<file path="src/rtl/pipe_stage_reg.sv">
// rtl/pipe_stage_reg.sv - elastic pipeline-stage register with hold, squash, bubble and perf counters
//
// Purpose:
//   Carries a DATA_W payload and CTRL_W control bundle between two processor
//   stages with a valid/ready handshake. stall freezes the stage, flush kills
//   every held entry, and out_ctrl reads CTRL_BUBBLE whenever nothing is live.
//   Optional feature macro: PIPE_STAGE_SKID_EN (adds a second, skid entry and
//   turns in_ready into a register).
//
// Ports:
//   clk, rst             stage clock, asynchronous active-high reset
//   in_valid/in_ready    upstream handshake
//   in_data, in_ctrl     upstream payload and control bundle
//   stall, flush         hazard-unit hold and squash
//   out_valid/out_ready  downstream handshake
//   out_data, out_ctrl   held payload; held control or CTRL_BUBBLE
//   occupancy            live entries held
//   stall_cnt            saturating count of edges with stall=1
//   bubble_cnt           saturating count of edges with out_valid=0
module pipe_stage_reg #(
  parameter int                 DATA_W      = 32,
  parameter int                 CTRL_W      = 8,
  parameter logic [CTRL_W-1:0]  CTRL_BUBBLE = '0,
  parameter int                 CNT_W       = 16
) (
  input  logic              clk,
  input  logic              rst,
  input  logic              in_valid,
  output logic              in_ready,
  input  logic [DATA_W-1:0] in_data,
  input  logic [CTRL_W-1:0] in_ctrl,
  input  logic              stall,
  input  logic              flush,
  output logic              out_valid,
  input  logic              out_ready,
  output logic [DATA_W-1:0] out_data,
  output logic [CTRL_W-1:0] out_ctrl,
  output logic [1:0]        occupancy,
  output logic [CNT_W-1:0]  stall_cnt,
  output logic [CNT_W-1:0]  bubble_cnt
);

  localparam logic [CNT_W-1:0] CNT_MAX = '1;

  logic              main_v;
  logic [DATA_W-1:0] main_data;
  logic [CTRL_W-1:0] main_ctrl;
  logic              drain;

  // Downstream consumes the main entry at this edge.
  assign drain = main_v && out_ready && !stall && !flush;

`ifdef PIPE_STAGE_SKID_EN
  logic              skid_v;
  logic              skid_v_nxt;
  logic              in_ready_q;
  logic              accept;
  logic              main_take;
  logic [DATA_W-1:0] skid_data;
  logic [CTRL_W-1:0] skid_ctrl;

  assign accept    = in_valid && in_ready_q;
  // Main slot is free to be written at this edge.
  assign main_take = !main_v || drain;

  always_comb begin
    skid_v_nxt = skid_v;
    if (flush || main_take) begin
      skid_v_nxt = 1'b0;
    end else if (accept) begin
      skid_v_nxt = 1'b1;
    end
  end

  // A beat handshaken while in_ready was still high is kept even if stall
  // rises in the same cycle: the held entries freeze, the new beat lands in
  // the first free slot, and in_ready drops on the next edge.
  always_ff @(posedge clk or posedge rst) begin
    if (rst) begin
      main_v    <= 1'b0;
      main_data <= '0;
      main_ctrl <= CTRL_BUBBLE;
    end else if (flush) begin
      main_v <= 1'b0;
    end else if (main_take) begin
      if (skid_v) begin
        main_v    <= 1'b1;
        main_data <= skid_data;
        main_ctrl <= skid_ctrl;
      end else if (accept) begin
        main_v    <= 1'b1;
        main_data <= in_data;
        main_ctrl <= in_ctrl;
      end else begin
        main_v <= 1'b0;
      end
    end
  end

  always_ff @(posedge clk or posedge rst) begin
    if (rst) begin
      skid_v     <= 1'b0;
      skid_data  <= '0;
      skid_ctrl  <= CTRL_BUBBLE;
      in_ready_q <= 1'b1;
    end else begin
      skid_v     <= skid_v_nxt;
      in_ready_q <= !skid_v_nxt && !stall && !flush;
      if (!flush && !main_take && accept) begin
        skid_data <= in_data;
        skid_ctrl <= in_ctrl;
      end
    end
  end

  assign in_ready  = in_ready_q;
  assign occupancy = {1'b0, main_v} + {1'b0, skid_v};
`else
  logic load;

  assign in_ready = !stall && !flush && (!main_v || out_ready);
  assign load     = in_valid && in_ready;

  // in_ready already excludes stall and flush, so load never fights them.
  always_ff @(posedge clk or posedge rst) begin
    if (rst) begin
      main_v    <= 1'b0;
      main_data <= '0;
      main_ctrl <= CTRL_BUBBLE;
    end else if (flush) begin
      main_v <= 1'b0;
    end else if (load) begin
      main_v    <= 1'b1;
      main_data <= in_data;
      main_ctrl <= in_ctrl;
    end else if (drain) begin
      main_v <= 1'b0;
    end
  end

  assign occupancy = {1'b0, main_v};
`endif

  assign out_valid = main_v;
  assign out_data  = main_data;
  assign out_ctrl  = main_v ? main_ctrl : CTRL_BUBBLE;

  always_ff @(posedge clk or posedge rst) begin
    if (rst) begin
      stall_cnt  <= '0;
      bubble_cnt <= '0;
    end else begin
      if (stall && stall_cnt != CNT_MAX) begin
        stall_cnt <= stall_cnt + CNT_W'(1);
      end
      if (!main_v && bubble_cnt != CNT_MAX) begin
        bubble_cnt <= bubble_cnt + CNT_W'(1);
      end
    end
  end

endmodule

</file>
<file path="config.mk">
export PLATFORM = asap7
export DESIGN_NAME = pipe_stage_reg
export DESIGN_NICKNAME = d
export VERILOG_FILES = /design/src/rtl/pipe_stage_reg.sv
export SDC_FILE = /design/constraint.sdc
export NUM_CORES = 1
export LEC_CHECK = 0
export ABC_AREA = 1
export ABC_CLOCK_PERIOD_IN_PS = 440
export BUFFER_PORTS_ARGS = -buffer_cell BUFx3_ASAP7_75t_R
export CAP_MARGIN = 20
export CORE_ASPECT_RATIO = 1.4
export CORE_UTILIZATION = 56
export CORNER = BC
export DETAILED_ROUTE_END_ITERATION = 8
export PLACE_DENSITY = 0.84
export REMOVE_ABC_BUFFERS = 1
export SYNTH_ARGS = -nofsm -noshare
export SYNTH_HDL_FRONTEND = slang
export SYNTH_SLANG_ARGS = --single-unit
</file>
<file path="constraint.sdc">
# times in ps, capacitances in fF
create_clock -name clk -period 440 [get_ports clk]
set_input_delay 66 -clock clk [delete_from_list [all_inputs] [get_ports clk]]
set_output_delay 66 -clock clk [all_outputs]
set_load 1 [all_outputs]
</file>
<file path="asap7_excerpts/config.mk">
# Some lines of asap7/config.mk
# A value set with ?= is a default, which the design's own settings replace.
export DONT_USE_CELLS          = *x1p*_ASAP7* *xp*_ASAP7*
export DONT_USE_CELLS          += SDF* ICG*
export MIN_ROUTING_LAYER       ?= M2
export MIN_CLK_ROUTING_LAYER   ?= M4
export MAX_ROUTING_LAYER       ?= M7
</file>
<file path="asap7_excerpts/tech.lef">
# Some lines of asap7/lef/asap7_tech_1x_201209.lef
LAYER M1
  TYPE ROUTING ;
  DIRECTION VERTICAL ;
  PITCH 0.036 ;
  WIDTH 0.018 ;
END M1
LAYER M2
  TYPE ROUTING ;
  DIRECTION HORIZONTAL ;
  WIDTH 0.018 ;
  PITCH 0.045 0.036 ;
END M2
LAYER M3
  TYPE ROUTING ;
  DIRECTION VERTICAL ;
  PITCH 0.036 ;
  WIDTH 0.018 ;
END M3
LAYER M4
  TYPE ROUTING ;
  DIRECTION HORIZONTAL ;
  PITCH 0.048 ;
  WIDTH 0.024 ;
END M4
LAYER M5
  TYPE ROUTING ;
  DIRECTION VERTICAL ;
  PITCH 0.048 ;
  WIDTH 0.024 ;
END M5
LAYER M6
  TYPE ROUTING ;
  DIRECTION HORIZONTAL ;
  PITCH 0.064 ;
  WIDTH 0.032 ;
END M6
LAYER M7
  TYPE ROUTING ;
  DIRECTION VERTICAL ;
  PITCH 0.064 ;
  WIDTH 0.032 ;
  TYPE ROUTING ;
  DIRECTION VERTICAL ;
END M7
# Some lines of asap7/lef/asap7sc7p5t_28_R_1x_220121a.lef
SITE asap7sc7p5t
  CLASS CORE ;
  SIZE 0.054 BY 0.270 ;
END asap7sc7p5t
</file>
<file path="asap7_excerpts/setRC.tcl">
# Some lines of asap7/setRC.tcl
# kohm/um and fF/um, for estimates until the routed wires are extracted.
set_layer_rc -layer M2 -resistance 4.62311E-02 -capacitance 1.84542E-01
set_layer_rc -layer M3 -resistance 3.63251E-02 -capacitance 1.53955E-01
set_layer_rc -layer M4 -resistance 2.03083E-02 -capacitance 1.89434E-01
set_layer_rc -layer M5 -resistance 1.93005E-02 -capacitance 1.71593E-01
set_layer_rc -layer M6 -resistance 1.18619E-02 -capacitance 1.76146E-01
set_layer_rc -layer M7 -resistance 1.25311E-02 -capacitance 1.47030E-01
set_wire_rc -signal -resistance 3.23151E-02 -capacitance 1.73323E-01
set_wire_rc -clock -resistance 5.13971E-02 -capacitance 1.44549E-01
</file>
<file path="asap7_excerpts/cells.lib">
/* Parts of the Liberty data used for synthesis and timing (excerpt, values as in the source).
   Cells: for some kinds of gate, the type with the most instances after synthesis of run 1. It also
   covers part of the worst setup path after layout of run 1. Delay tables are given for some arcs
   of that path, cut to the rows and columns near its slews and loads. Units and nominal conditions,
   the same in each file, are given once. Other cells, attributes and tables are omitted. */
/* asap7/lib/NLDM/asap7sc7p5t_AO_RVT_FF_nldm_211120.lib.gz */
library (asap7sc7p5t_AO_RVT_FF_nldm_211120) {
  delay_model : table_lookup;
  capacitive_load_unit (1,ff);
  leakage_power_unit : "1pW";
  time_unit : "1ps";
  voltage_unit : "1V";
  nom_temperature : 0;
  nom_voltage : 0.77;
  operating_conditions (PVT_0P77V_0C) {
    process : 1;
    temperature : 0;
    voltage : 0.77;
  }
  cell (AOI21x1_ASAP7_75t_R) {
    area : 0.11664;
    leakage_power () {
      value : 80.7926;
    }
    pin (Y) {
      direction : output;
      function : "(!A1 * !B) + (!A2 * !B)";
      max_capacitance : 23.04;
    }
    pin (A1) {
      direction : input;
      capacitance : 1.23979;
      rise_capacitance : 1.22328;
      fall_capacitance : 1.23979;
    }
    pin (A2) {
      direction : input;
      capacitance : 1.08977;
      rise_capacitance : 1.08884;
      fall_capacitance : 1.08977;
    }
    pin (B) {
      direction : input;
      capacitance : 1.24162;
      rise_capacitance : 1.24162;
      fall_capacitance : 1.23913;
    }
  }
}
/* asap7/lib/NLDM/asap7sc7p5t_INVBUF_RVT_FF_nldm_220122.lib.gz */
library (asap7sc7p5t_INVBUF_RVT_FF_nldm_211120) {
  lu_table_template (delay_template_7x7_x1) {
    variable_1 : input_net_transition;
    variable_2 : total_output_net_capacitance;
  }
  cell (BUFx3_ASAP7_75t_R) {
    area : 0.08748;
    pin (Y) {
      direction : output;
      function : "A";
      max_capacitance : 92.16;
      timing () {
        related_pin : "A";
        timing_sense : positive_unate;
        timing_type : combinational;
        cell_rise (delay_template_7x7_x1) {
          index_1 ("40, 80");
          index_2 ("1.44, 2.88");
          values ( \
            "19.397, 21.1285", \
            "24.01, 25.8579" \
          );
        }
      }
    }
    pin (A) {
      direction : input;
      capacitance : 0.693513;
      rise_capacitance : 0.693366;
      fall_capacitance : 0.693513;
    }
  }
  cell (INVx1_ASAP7_75t_R) {
    area : 0.04374;
    leakage_power () {
      value : 32.6162;
    }
    pin (Y) {
      direction : output;
      function : "!A";
      max_capacitance : 46.08;
      timing () {
        related_pin : "A";
        timing_sense : negative_unate;
        timing_type : combinational;
        cell_rise (delay_template_7x7_x1) {
          index_1 ("80, 160");
          index_2 ("5.76, 11.52");
          values ( \
            "41.2033, 59.6935", \
            "55.8996, 80.5968" \
          );
        }
      }
    }
    pin (A) {
      direction : input;
      capacitance : 0.683716;
      rise_capacitance : 0.683678;
      fall_capacitance : 0.683716;
    }
  }
}
/* asap7/lib/NLDM/asap7sc7p5t_SIMPLE_RVT_FF_nldm_211120.lib.gz */
library (asap7sc7p5t_SIMPLE_RVT_FF_nldm_250407) {
  cell (NOR2x1_ASAP7_75t_R) {
    area : 0.08748;
    cell_leakage_power : 45.8729;
    leakage_power () {
      value : 45.8729;
    }
    pin (Y) {
      direction : output;
      function : "(!A * !B)";
      max_capacitance : 46.08;
    }
    pin (A) {
      direction : input;
      capacitance : 1.08944;
      rise_capacitance : 1.05275;
      fall_capacitance : 1.08944;
    }
    pin (B) {
      direction : input;
      capacitance : 1.10419;
      rise_capacitance : 1.10419;
      fall_capacitance : 1.10223;
    }
  }
}
/* asap7/lib/NLDM/asap7sc7p5t_SEQ_RVT_FF_nldm_220123.lib */
library (asap7sc7p5t_SEQ_RVT_FF_nldm_220123) {
  lu_table_template (delay_template_7x7) {
    variable_1 : input_net_transition;
    variable_2 : total_output_net_capacitance;
  }
  cell (DFFASRHQNx1_ASAP7_75t_R) {
    area : 0.37908;
    leakage_power () {
      value : 190.671;
    }
    pin (QN) {
      direction : output;
      function : "IQN";
      max_capacitance : 46.08;
      timing () {
        related_pin : "CLK";
        timing_sense : non_unate;
        timing_type : rising_edge;
        cell_fall (delay_template_7x7) {
          index_1 ("5, 10, 20, 40");
          index_2 ("11.52, 23.04");
          values ( \
            "71.9257, 99.6584", \
            "73.4601, 101.169", \
            "76.2625, 103.966", \
            "80.4174, 108.155" \
          );
        }
      }
    }
    pin (CLK) {
      direction : input;
      capacitance : 0.503152;
      rise_capacitance : 0.503152;
      fall_capacitance : 0.502958;
    }
    pin (D) {
      direction : input;
      capacitance : 0.623429;
      rise_capacitance : 0.623429;
      fall_capacitance : 0.620511;
    }
    pin (RESETN) {
      direction : input;
      capacitance : 0.802909;
      rise_capacitance : 0.802909;
      fall_capacitance : 0.800303;
    }
    pin (SETN) {
      direction : input;
      capacitance : 1.16446;
      rise_capacitance : 1.16211;
      fall_capacitance : 1.16446;
    }
    ff (IQN,IQNN) {
      clear : "!SETN";
      clocked_on : "CLK";
      next_state : "!D";
      preset : "!RESETN";
    }
  }
}
</file>
Yosys cells after proc, flatten, opt, wreduce, memory -nomap -nowiden
Cells that the tools add are included.

cells by class
  bitwise logic cells = 1
  equality and inequality tests = 2
  mux-type cells = 4
  reduce and logical (&&, ||, !) cells = 14
  $add $sub $neg = 2

operators with widths
  kind                   count
  $add 16x1->16 const B  2
  $ne 16x16->1 const B   2
  $logic_and 1x1->1      8
  $mux 8                 1
  $logic_not 1->1        3
  $mux 1                 3
  $reduce_bool 3->1      1
  $reduce_and 2->1       1
  $logic_or 1x1->1       1
  $not 1->1              1

storage, ports and cells
  output and inout bits = 76
  logic and storage cells = 28
  bits in registers = 73

Depth between registers and ports, before layout
Gate-level depths: netlist of run 1.

  depth after elaboration = 6
  gate-level depth with buffers = 8
  gate-level depth less buffers = 7

Least setup slack after synthesis of run 1
OpenSTA, ideal clock, no wires.

  path kind = register to register
  start point = register bubble_cnt[1]
  end point = register bubble_cnt[7]
  cell stages (with the launch flop) = 8
  path buffers = 1
  required time = 425.3 ps
  setup slack = 245.7 ps
  data arrival time = 179.6 ps
  path through = DFFASRHQNx1 > NOR2x2 > NAND2x1 > NOR2x2 > NAND2x2 > BUFx6f > NAND2x1 > XOR2x2

on the way
  longest elaborated chain between the ends = 2
  elaborated cells on any way between the ends = 3

ends and longest elaborated chain
  what                                                   line  source
  start: declaration                                     40    output logic [CNT_W-1:0] bubble_cnt
  start signal: assignment                               157   bubble_cnt <= bubble_cnt + CNT_W'(1);
  branches (longest 2 deep; another with $add 16x1->16)  -

Several ways; the timed one is not identified.
A chain may end at the register's enable or synchronous reset.

Worst setup path after layout of run 1
  start point = register main_v, in the netlist out_valid
  end point = output occupancy[0]

RTL lines
  what                      line  source
  start: declaration        45    logic main_v;
  start signal: assignment  127   main_v <= 1'b0;
  start signal: assignment  131   main_v <= 1'b0;
  start signal: assignment  133   main_v <= 1'b1;
  end: declaration          38    output logic [1:0] occupancy,

No word-level cell between the ends.

Use of the excerpt's cells after synthesis of run 1
cells by type
  library cell                   count  total area (µm²)
  NOR2x1                         91     7.961
  INVx1                          74     3.237
  DFFASRHQNx1                    73     27.673
  AOI21x1                        57     6.648
  BUFx3                          6      0.525
  types not in the excerpt (21)  125    14.463
  all cells                      426    60.507

Slew, load and delay along the final worst setup path of run 1
Loads are pin plus wire capacitance. Wire resistance can move a delay away from a plain table lookup.

start of the path
  path kind = register to output
  launch clock arrival = 45.7 ps

arc by arc
  library cell  arc        edges         input wire delay (ps)  input slew (ps)  output load (fF)  arc delay (ps)
  DFFASRHQNx1   CLK to QN  rise to fall  0.0                    16.2             16.06             85.0
  INVx1         A to Y     fall to rise  1.8                    93.9             7.50              49.3
  BUFx3         A to Y     rise to rise  1.0                    66.2             1.23              22.1

end of the path
  data arrival time = 205.0 ps
  required time = 374.0 ps
  setup slack = 169.0 ps

==> results of run 1 <==
## how the worst max path moves through the flow
stage                     startpoint                       end  slack, ps  cells after the start
2_1_floorplan  out_valid$_DFFE_PP0P_  main_ctrl[0]$_DFFE_PP0P_        138                      4
3_3_place_gp                   stall  out_data[10]$_DFFE_PP0P_        177                      7
3_5_place_dp   out_valid$_DFFE_PP0P_   out_data[5]$_DFFE_PP0P_        173                      5
4_1_cts        out_valid$_DFFE_PP0P_              occupancy[0]        166                      2
5_1_grt        out_valid$_DFFE_PP0P_              occupancy[0]        158                      2
6_report       out_valid$_DFFE_PP0P_              occupancy[0]        169                      2
## report_power, final
group	switching [uW]	internal (uW)
Sequential	60.9	291
Combinational	157	154
Clock	85.3	96.5
## registers in the layout, indices dropped and copies added (netlist names)
name	flops
main_ctrl	8
bubble_cnt	16
out_valid	1
out_data	32
stall_cnt	16
## metal layers
metal  track usage, %  part of all wire, %
M5               5.04                  7.6
M6                  0                    0
M2               18.2                   31
M7                  0                    0
M3               19.3                   52
M4               3.43                  9.5
## synthesized netlist by cell type
cell	count	area [um^2]
AND2x2	3	0.262
AND2x4	1	0.146
AND3x1	3	0.262
AND4x1	1	0.102
AO21x1	3	0.262
AO31x2	1	0.233
AOI21x1	57	6.65
BUFx2	8	0.583
BUFx3	6	0.525
BUFx6f	1	0.146
DFFASRHQNx1	73	27.7
INVx1	74	3.24
INVx2	1	0.0583
INVx5	1	0.102
NAND2x1	41	3.59
NAND2x2	5	0.729
NAND3x1	10	1.60
NOR2x1	91	7.96
NOR2x2	6	0.875
NOR3x1	5	0.802
OA211x2	1	0.117
OA21x2	1	0.102
OAI21x1	13	1.52
TIEHIx1	1	0.0437
TIELOx1	1	0.0437
XOR2x2	18	2.89
## critical path, cell delays in order (launching register included)
cell	delay, ps
DFFASRHQNx1	85
INVx1	49
BUFx3	22
## logic make-up (layout without fill, tap and decap cells)
family	Yosys count	after routing	synth area share (%)
and+or+nand+nor	166	166	27.0
AOI/OAI and AO/OA	76	76	14.7
other	2	74	0.145
buffers and inverters	91	214	7.69
xor gates and xnor gates	18	18	4.77
DFF	73	73	45.7
## layout make-up
cell class                 instances  area (um^2)
clock buffer                      14         1.71
clock inverter                     1       0.0875
fill                             583         28.4
inverter                          76         3.41
multi-input combinational        260         28.1
sequential                        73         27.7
tap                               90         2.62
tie                               74         3.24
timing repair buffer             123         11.1
## metrics by stage
stage               cells  worst slack [ps]
floorplan             483               138
global placement      695               177
detailed placement    695               173
CTS                   710               166
global route          711               158
finish                711               169
==> impl_metrics.env, run 1 <==
export IMPL_min_from="in_data[13]"
export IMPL_final_nets=663
export IMPL_postSynthAreaPerCell_um2=0.142
export IMPL_detail_route_iter0_violations=86
export IMPL_synth_cell_area_um2=60.5
export IMPL_layout_min_cycle_time_ps=271
export IMPL_worst_clock_skew_ps=2.75
export IMPL_m2_length_um=347
export IMPL_worstSetupStartpointType="flop"
export IMPL_wl_m3_um=583
export IMPL_num_vias=4050
export IMPL_setup_tns_ps=0
export IMPL_rsz0062_at_grt="false"
export IMPL_route_antenna_remaining_nets=0
export IMPL_layout_commonest_cell="BUFx3"
export IMPL_port_buffers=120
export IMPL_cts_inserted_buffers=9
export IMPL_firstDrtPassIters=3
export IMPL_maxCapViolCount=0
export IMPL_reg2reg_depth=5
export IMPL_hold_ws_ps=28.6
export IMPL_grt_overflow=0
export IMPL_hold_violations=0
export IMPL_cts_tree="done"
export IMPL_synth_cell_types=26
export IMPL_grt_max_degree=74
export IMPL_hold_path_end="out_data[13]$_DFFE_PP0P_"
export IMPL_grt_first_pass_wirelength_mm=1.84
export IMPL_path_class="reg -> out"
export IMPL_post_route_util_pct=73.3
export IMPL_ir_worst_vdd_mv=2.48
export IMPL_worstPathArrival_ps=205
export IMPL_power_uw=845
export IMPL_post_cts_setup_buffers=0
export IMPL_ios=122
export IMPL_syn_inst=426
export IMPL_n_antenna_cell=0
export IMPL_layout_common_cells="BUFx3, NOR2x1, INVx1, DFFASRHQNx1, TIEHIx1"
export IMPL_design_area_um2=77.9
export IMPL_routed_wl_mm=1.13
export IMPL_leakage_uw=0.0382
export IMPL_cts_resized=0
export IMPL_ys_seq_elements=73
export IMPL_placed_cell_area_um2=75.8
export IMPL_clockBufferDepth=2
export IMPL_timing_slew_headroom_pct=63.5
export IMPL_routed_via_density=5.70
export IMPL_p_per_area_nw_per_um2=10800
export IMPL_r2r_end="out_data[5]$_DFFE_PP0P_"
export IMPL_die_h_um=14.3
export IMPL_worstHoldPathType="in -> reg"
export IMPL_ys_warnings_count=1
export IMPL_clock_sinks=73
export IMPL_cp_required_ps=374
export IMPL_rrSetupSlack_ps=169
export IMPL_htreeDepth=3
export IMPL_area_delta_synth_final_pct=28.7
export IMPL_grt_pass1_vias=3980
export IMPL_routed_wl_m4_um=107
export IMPL_place_hpwl_um=911
export IMPL_rows=45
export IMPL_worstMarginPinSlew_ps=117
export IMPL_end_kind="primary output"
export IMPL_path_max_fanout=14
export IMPL_clk_latency_ps=47
export IMPL_clk_pin_slew_ps=17
export IMPL_synth_seq_area_share_pct=45.7
export IMPL_grt_usage_pct=9.39
export IMPL_setup_violations=0
export IMPL_drcViolationCount=0
export IMPL_wl_per_cell_um=1.58
export IMPL_min_period_over_period_pct=61.6
export IMPL_place_congestion=0.538
export IMPL_dieArea_um2=154
export IMPL_post_route_cells_drive_above_1_share_pct=28.5
export IMPL_die_x_um=10.8
export IMPL_start_util_pct=56.9
export IMPL_hold_depth=3
export IMPL_outcome="complete, no violations"
export IMPL_clockRootBuffer="BUFx4"
export IMPL_slew_violations=0
export IMPL_core_um2=106
export IMPL_reg2reg_from="out_valid$_DFFE_PP0P_"
export IMPL_holdBufCountCts=0
export IMPL_max_freq_mhz=3690
Note: power is estimated with default switching activity, not from simulation.
==> run 2, diff against run 1 <==
--- a/config.mk
+++ b/config.mk
@@ -5,15 +5,15 @@
 export SDC_FILE = /design/constraint.sdc
 export NUM_CORES = 1
 export LEC_CHECK = 0
-export ABC_AREA = 1
-export ABC_CLOCK_PERIOD_IN_PS = 440
+export ABC_AREA = 0
+export ABC_CLOCK_PERIOD_IN_PS = 240
 export BUFFER_PORTS_ARGS = -buffer_cell BUFx3_ASAP7_75t_R
 export CAP_MARGIN = 20
 export CORE_ASPECT_RATIO = 1.4
-export CORE_UTILIZATION = 56
+export CORE_UTILIZATION = 48
 export CORNER = BC
 export DETAILED_ROUTE_END_ITERATION = 8
-export PLACE_DENSITY = 0.84
+export PLACE_DENSITY = 0.79
 export REMOVE_ABC_BUFFERS = 1
 export SYNTH_ARGS = -nofsm -noshare
 export SYNTH_HDL_FRONTEND = slang
==> constraint.sdc (replaced) <==
# times in ps, capacitances in fF
create_clock -name clk -period 240 [get_ports clk]
set_input_delay 36 -clock clk [delete_from_list [all_inputs] [get_ports clk]]
set_output_delay 36 -clock clk [all_outputs]
set_load 1 [all_outputs]
==> run 2 against run 1 <==
Effect of this change: cell count is 6.3% lower; critical path depth rose by 2; combinational power grew 81%; clock-buffer cell count is the same; critical endpoint is now bubble_cnt[9]$_DFFE_PP0P_; largest cell class is now registers.
==> impl_metrics.env, run 2 <==
export IMPL_clockRootBuffer="BUFx4"
export IMPL_n_antenna_cell=0
export IMPL_reg2reg_from="bubble_cnt[3]$_DFFE_PP0P_"
export IMPL_reg2reg_depth=4
export IMPL_rsz0062_at_grt="false"
export IMPL_worstHoldPathType="in -> reg"
export IMPL_clockPowerShare_pct=22.0
export IMPL_syn_inst=349
export IMPL_num_vias=3785
export IMPL_route_antenna_remaining_nets=0
export IMPL_path_max_fanout=10
export IMPL_cp_endpoint="bubble_cnt[9]$_DFFE_PP0P_"
export IMPL_slew_violations=0
export IMPL_multi_input_area_um2=19.6
export IMPL_die_x_um=10.8
export IMPL_htreeDepth=3
export IMPL_finalWorstSetupSlack_ps=26.8
export IMPL_layout_commonest_cell="BUFx3"
export IMPL_place_hpwl_um=806
export IMPL_wl_per_cell_um=1.58
export IMPL_ys_warnings_count=1
export IMPL_ios=122
export IMPL_fillers=536
export IMPL_p_int_uw=1100
export IMPL_holdBufCountCts=1
export IMPL_clk_pin_slew_ps=16
export IMPL_grt_pass1_vias=3682
export IMPL_worst_path_max_delay_cell="DFFASRHQNx1"
export IMPL_design_area_um2=71.5
export IMPL_yosysTopAreaCellShare_pct=53.6
export IMPL_maxCapViolCount=0
export IMPL_cts_inserted_buffers=9
export IMPL_min_period_over_period_pct=88.8
export IMPL_setup_violations=0
export IMPL_grt_max_degree=68
export IMPL_clk_latency_ps=46
export IMPL_place_ws_ps=30.5
export IMPL_synth_seq_area_share_pct=53.6
export IMPL_synthArstFlopShare_pct=100
export IMPL_cts_resized=0
export IMPL_firstDrtPassIters=2
export IMPL_start_util_pct=48.9
export IMPL_grt_overflow=0
export IMPL_port_buffers=120
export IMPL_switching_share_pct=29.8
export IMPL_routed_wl_mm=1.05
export IMPL_core_um2=106
export IMPL_post_route_cells_drive_above_1_share_pct=45.3
export IMPL_clock_sinks=73
export IMPL_synthTopCellsByArea="DFFASRHQNx1, OA21x2, NAND2x1"
export IMPL_cp_required_ps=273
export IMPL_die_h_um=14.3
export IMPL_detail_route_iter0_violations=87
export IMPL_rrSetupSlack_ps=27
export IMPL_final_nets=618
export IMPL_synth_area_leader_cell="DFFASRHQNx1"
export IMPL_timing_slew_headroom_pct=65.2
export IMPL_max_freq_mhz=4690
export IMPL_yosys_cell_count_top_type="DFFASRHQNx1"
export IMPL_p_switching_uw=468
export IMPL_path_depth=4
export IMPL_p_comb_share_pct=35.8
export IMPL_routed_via_density=5.68
export IMPL_crit_chain="OR5x1 > OR3x1 > OR3x4 > XNOR2x1"
export IMPL_outcome="complete, no violations"
export IMPL_clockBufferDepth=2
export IMPL_end_kind="flop"
export IMPL_cp_top_family="simple AND/OR/NAND/NOR gates"
export IMPL_post_cts_setup_buffers=0
export IMPL_hold_violations=0
export IMPL_ir_worst_vdd_mv=6.37
export IMPL_largest_reg_flops=32
export IMPL_max_stage_delay_ps=53
export IMPL_path_class="reg -> reg"
export IMPL_dieArea_um2=154
export IMPL_grt_usage_pct=8.50
export IMPL_r2r_end="bubble_cnt[9]$_DFFE_PP0P_"
export IMPL_ys_seq_elements=73
export IMPL_rows=45
export IMPL_worstPathArrival_ps=246
export IMPL_grt_first_pass_wirelength_mm=1.67
export IMPL_postSynthAreaPerCell_um2=0.148
export IMPL_worstMarginPinSlew_ps=111
export IMPL_synth_commonest_cells="DFFASRHQNx1, INVx1, OA21x2"
export IMPL_p_per_area_nw_per_um2=21900
export IMPL_placed_cell_area_um2=67.5
export IMPL_cts_tree="done"
export IMPL_drcViolationCount=0
export IMPL_critPathLaunch="bubble_cnt[3]$_DFFE_PP0P_"
export IMPL_p_seq_share_pct=42.2
export IMPL_worstSetupStartpointType="flop"
export IMPL_layout_common_cells="BUFx3, DFFASRHQNx1, TIEHIx1, INVx1, OA21x2"
export IMPL_critPathBufInv=0
export IMPL_ys_flop_type="DFFASRHQNx1"
export IMPL_synth_cell_types=27
export IMPL_place_congestion=0.534
export IMPL_ff_latch_area_um2=27.7
export IMPL_worst_clock_skew_ps=2.80
export IMPL_layout_min_cycle_time_ps=213
export IMPL_leakage_uw=0.0374
export IMPL_area_delta_synth_final_pct=38.3
export IMPL_synth_cell_area_um2=51.7
==> run 2: area by class of cell <==
cell class / instances / area share (%)
tie: 74 / 4.53
multi-input combinational: 187 / 27.5
clock buffer: 14 / 2.59
clock inverter: 1 / 0.102
tap: 90 / 3.67
sequential: 73 / 38.7
timing repair buffer: 154 / 18.4
inverter: 73 / 4.51
==> run 2: layer usage <==
metal | routed length (um) | GRT usage, % | part of all wire [%] | vias up
M5 | 73 | 4.89 | 7.0 | 0
M6 | 0 | 0 | 0 | 0
M4 | 102 | 3.24 | 9.7 | 81
M2 | 334 | 16.8 | 32 | 2013
M1 | - | - | - | 1448
M3 | 538 | 16.9 | 51 | 243
M7 | 0 | 0 | 0 | -
==> run 2: worst register-to-register path, stage by stage (launching register included) <==
cell and delay [ps]:
DFFASRHQNx1 53, OR5x1 49, OR3x1 46, OR3x4 43, XNOR2x1 10
==> run 2: kinds of logic (layout without fill, tap and decap cells) <==
group / after synthesis / after routing / share of synthesized area (%)
other cells: 2 / 74 / 0.169
flops: 73 / 73 / 53.6
xor+xnor: 21 / 21 / 6.60
simple gates: 105 / 105 / 18.8
buf+inv: 87 / 242 / 8.32
compound gates: 61 / 61 / 12.5
==> run 2: worst min-delay path by stage <==
stage | from | to | slack, ps | cells after the start
final | in_ctrl[1] | main_ctrl[1]$_DFFE_PP0P_ | 3 | 2
after global routing | in_ctrl[1] | main_ctrl[1]$_DFFE_PP0P_ | -0.05 | 2
after CTS | in_data[17] | out_data[17]$_DFFE_PP0P_ | 0.6 | 2
after detailed placement | bubble_cnt[15]$_DFFE_PP0P_ | bubble_cnt[15]$_DFFE_PP0P_ | 40 | 1
after global placement | bubble_cnt[15]$_DFFE_PP0P_ | bubble_cnt[15]$_DFFE_PP0P_ | 39 | 1
after floorplan | flush | out_valid$_DFFE_PP0P_ | 32 | 1
==> run 2: through the flow <==
step                      hold slack (ps)  TNS, ps  total power, uW  std cells  utilization [%]
after global routing              -0.0500        0             1620        666             67.7
final                                2.57        0             1570        666             67.7
after floorplan                      31.6    -4831             1010        407                -
after global placement               39.2        0             1210        623             63.9
after detailed placement             39.6        0             1220        623             63.9
after CTS                           0.562        0             1570        639             65.8
==> run 2: power by group through the flow <==
stage               sequential, uW  clock [uW]  combinational [uW]
floorplan                      663           0                 346
CTS                            661         350                 556
global placement               668           0                 547
finish                         662         345                 562
detailed placement             672           0                 553
global route                   669         362                 587
==> run 3, diff against run 2 <==
--- a/config.mk
+++ b/config.mk
@@ -14,7 +14,6 @@
 export CORNER = BC
 export DETAILED_ROUTE_END_ITERATION = 8
 export PLACE_DENSITY = 0.79
-export REMOVE_ABC_BUFFERS = 1
 export SYNTH_ARGS = -nofsm -noshare
 export SYNTH_HDL_FRONTEND = slang
 export SYNTH_SLANG_ARGS = --single-unit
==> run 3 against run 2 <==
Effect of this change: largest power group unchanged; fmax decreased by 0.76%; global-route usage decreased by 0.20 points; critical path type unchanged; register-to-register slack got worse by 2 ps; worst setup slack got worse by 1.6 ps; sequential cell count unchanged; routed wire length decreased by 2.2%.
==> impl_metrics.env, run 3 (same netlist as run 2, synthesis figures left out) <==
export IMPL_n_antenna_cell=0
export IMPL_post_route_cells_drive_above_1_share_pct=46.3
export IMPL_path_class="reg -> reg"
export IMPL_drcViolationCount=0
export IMPL_holdBufCountCts=1
export IMPL_worst_path_max_delay_cell="DFFASRHQNx1"
export IMPL_grt_usage_pct=8.30
export IMPL_p_per_area_nw_per_um2=22100
export IMPL_clock_sinks=73
export IMPL_timing_slew_headroom_pct=68.8
export IMPL_fin_cells=677
export IMPL_final_nets=628
export IMPL_min_period_over_period_pct=89.5
export IMPL_ir_worst_vdd_mv=5.58
export IMPL_multi_input_area_um2=19.6
export IMPL_fillers=560
export IMPL_max_freq_mhz=4660
export IMPL_worstHoldPathType="in -> reg"
export IMPL_detail_route_iter0_violations=68
export IMPL_cts_tree="done"
export IMPL_clk_latency_ps=46
export IMPL_setup_tns_ps=0
export IMPL_place_hpwl_um=756
export IMPL_clockRootBuffer="BUFx4"
export IMPL_grt_pass1_vias=3619
export IMPL_worstMarginPinSlew_ps=99.7
export IMPL_clk_pin_slew_ps=17
export IMPL_outcome="complete, no violations"
export IMPL_layout_min_cycle_time_ps=215
export IMPL_path_max_fanout=10
export IMPL_worstPathArrival_ps=247
export IMPL_rows=45
export IMPL_leakage_uw=0.0379
export IMPL_firstDrtPassIters=3
export IMPL_layout_commonest_cell="BUFx3"
export IMPL_ff_latch_area_um2=27.7
export IMPL_layout_common_cells="BUFx3, DFFASRHQNx1, TIEHIx1, INVx1, OA21x2"
export IMPL_grt_overflow=0
export IMPL_core_um2=106
export IMPL_maxCapViolCount=0
export IMPL_reg2reg_depth=4
export IMPL_max_stage_delay_ps=53
export IMPL_die_h_um=14.3
export IMPL_worstSetupStartpointType="flop"
export IMPL_htreeDepth=3
export IMPL_area_delta_synth_final_pct=40.1
export IMPL_post_cts_setup_buffers=0
export IMPL_dp_cells=621
export IMPL_ios=122
export IMPL_r2r_end="bubble_cnt[9]$_DFFE_PP0P_"
export IMPL_die_x_um=10.8
export IMPL_grt_first_pass_wirelength_mm=1.65
export IMPL_slew_violations=0
export IMPL_end_kind="flop"
export IMPL_cts_resized=0
export IMPL_hold_violations=0
export IMPL_clockBufferDepth=2
export IMPL_hold_path_end="out_data[4]$_DFFE_PP0P_"
export IMPL_reg2reg_from="bubble_cnt[3]$_DFFE_PP0P_"
export IMPL_hold_depth=2
export IMPL_num_vias=3808
export IMPL_start_util_pct=48.9
export IMPL_wl_per_cell_um=1.52
export IMPL_largest_reg_flops=32
export IMPL_routed_wl_mm=1.03
export IMPL_routed_via_density=5.62
export IMPL_grt_max_degree=74
export IMPL_setup_violations=0
export IMPL_worst_clock_skew_ps=2.57
export IMPL_dieArea_um2=154
export IMPL_port_buffers=120
export IMPL_cp_required_ps=272
export IMPL_rrSetupSlack_ps=25
export IMPL_route_antenna_remaining_nets=0
export IMPL_cts_inserted_buffers=9
export IMPL_rsz0062_at_grt="false"
export IMPL_crit_chain="OR5x1 > OR3x1 > OR3x4 > XNOR2x1"
export IMPL_place_congestion=0.556
export IMPL_min_from="in_data[4]"
==> run 3: cell types whose count changed in the layout (fill, tap and decap cells not counted), sizes merged <==
cell and change:
BUF +12, INV -1
==> run 3: worst max path at each step <==
stage / startpoint / to
after global placement: bubble_cnt[3]$_DFFE_PP0P_ / bubble_cnt[9]$_DFFE_PP0P_
final: bubble_cnt[3]$_DFFE_PP0P_ / bubble_cnt[9]$_DFFE_PP0P_
after CTS: out_valid$_DFFE_PP0P_ / in_ready
after floorplan: stall_cnt[6]$_DFFE_PP0P_ / stall_cnt[13]$_DFFE_PP0P_
after global routing: out_valid$_DFFE_PP0P_ / in_ready
after detailed placement: bubble_cnt[3]$_DFFE_PP0P_ / bubble_cnt[9]$_DFFE_PP0P_
==> run 3: critical path: cells and delay by family (launching register included) <==
family / cells / cell delay, ps
xor gates and xnor gates: 1 / 9
DFF: 1 / 53
and+or+nand+nor: 3 / 136
==> run 3: area by class of cell <==
type	instances	share of cell area (%)
well taps	90	3.63
clock buffers	16	2.92
flip-flops and latches	73	38.2
multi-input cells	187	27.1
inverters	73	4.45
tie cells	74	4.47
repair buffers	164	19.2
==> run 3: per-layer routing <==
metal / vias to the layer above / part of all wire, % / wire length, um / global-route usage [%]
M2: 2013 / 35 / 359 / 17.2
M1: 1469 / - / - / -
M5: 0 / 5.0 / 51 / 4.12
M3: 256 / 49 / 502 / 15.7
M4: 70 / 11 / 113 / 4.10
M6: 0 / 0 / 0 / 0
M7: - / 0 / 0 / 0
==> run 3: power breakdown <==
group	internal [uW]	total [uW]	leakage, uW	switching (uW)
clock network	221	374	0.00176	153
logic	354	562	0.0275	209
registers	555	663	0.00871	108
total	1130	1600	0.0379	470
==> run 3: stage by stage <==
step / worst slack (ps) / utilization (%) / power, uW / area (um^2) / hold WS [ps]
4_1_cts: 26.0 / 65.8 / 1590 / 69.5 / 0.573
6_report: 25.2 / 68.5 / 1600 / 72.4 / 3.84
5_1_grt: 20.3 / 68.5 / 1650 / 72.4 / 0.217
3_5_place_dp: 30.0 / 63.8 / 1220 / 67.3 / 40.4
2_1_floorplan: 43.4 / - / 1010 / 54.8 / 31.6
3_3_place_gp: 32.6 / 63.8 / 1210 / 67.3 / 39.5
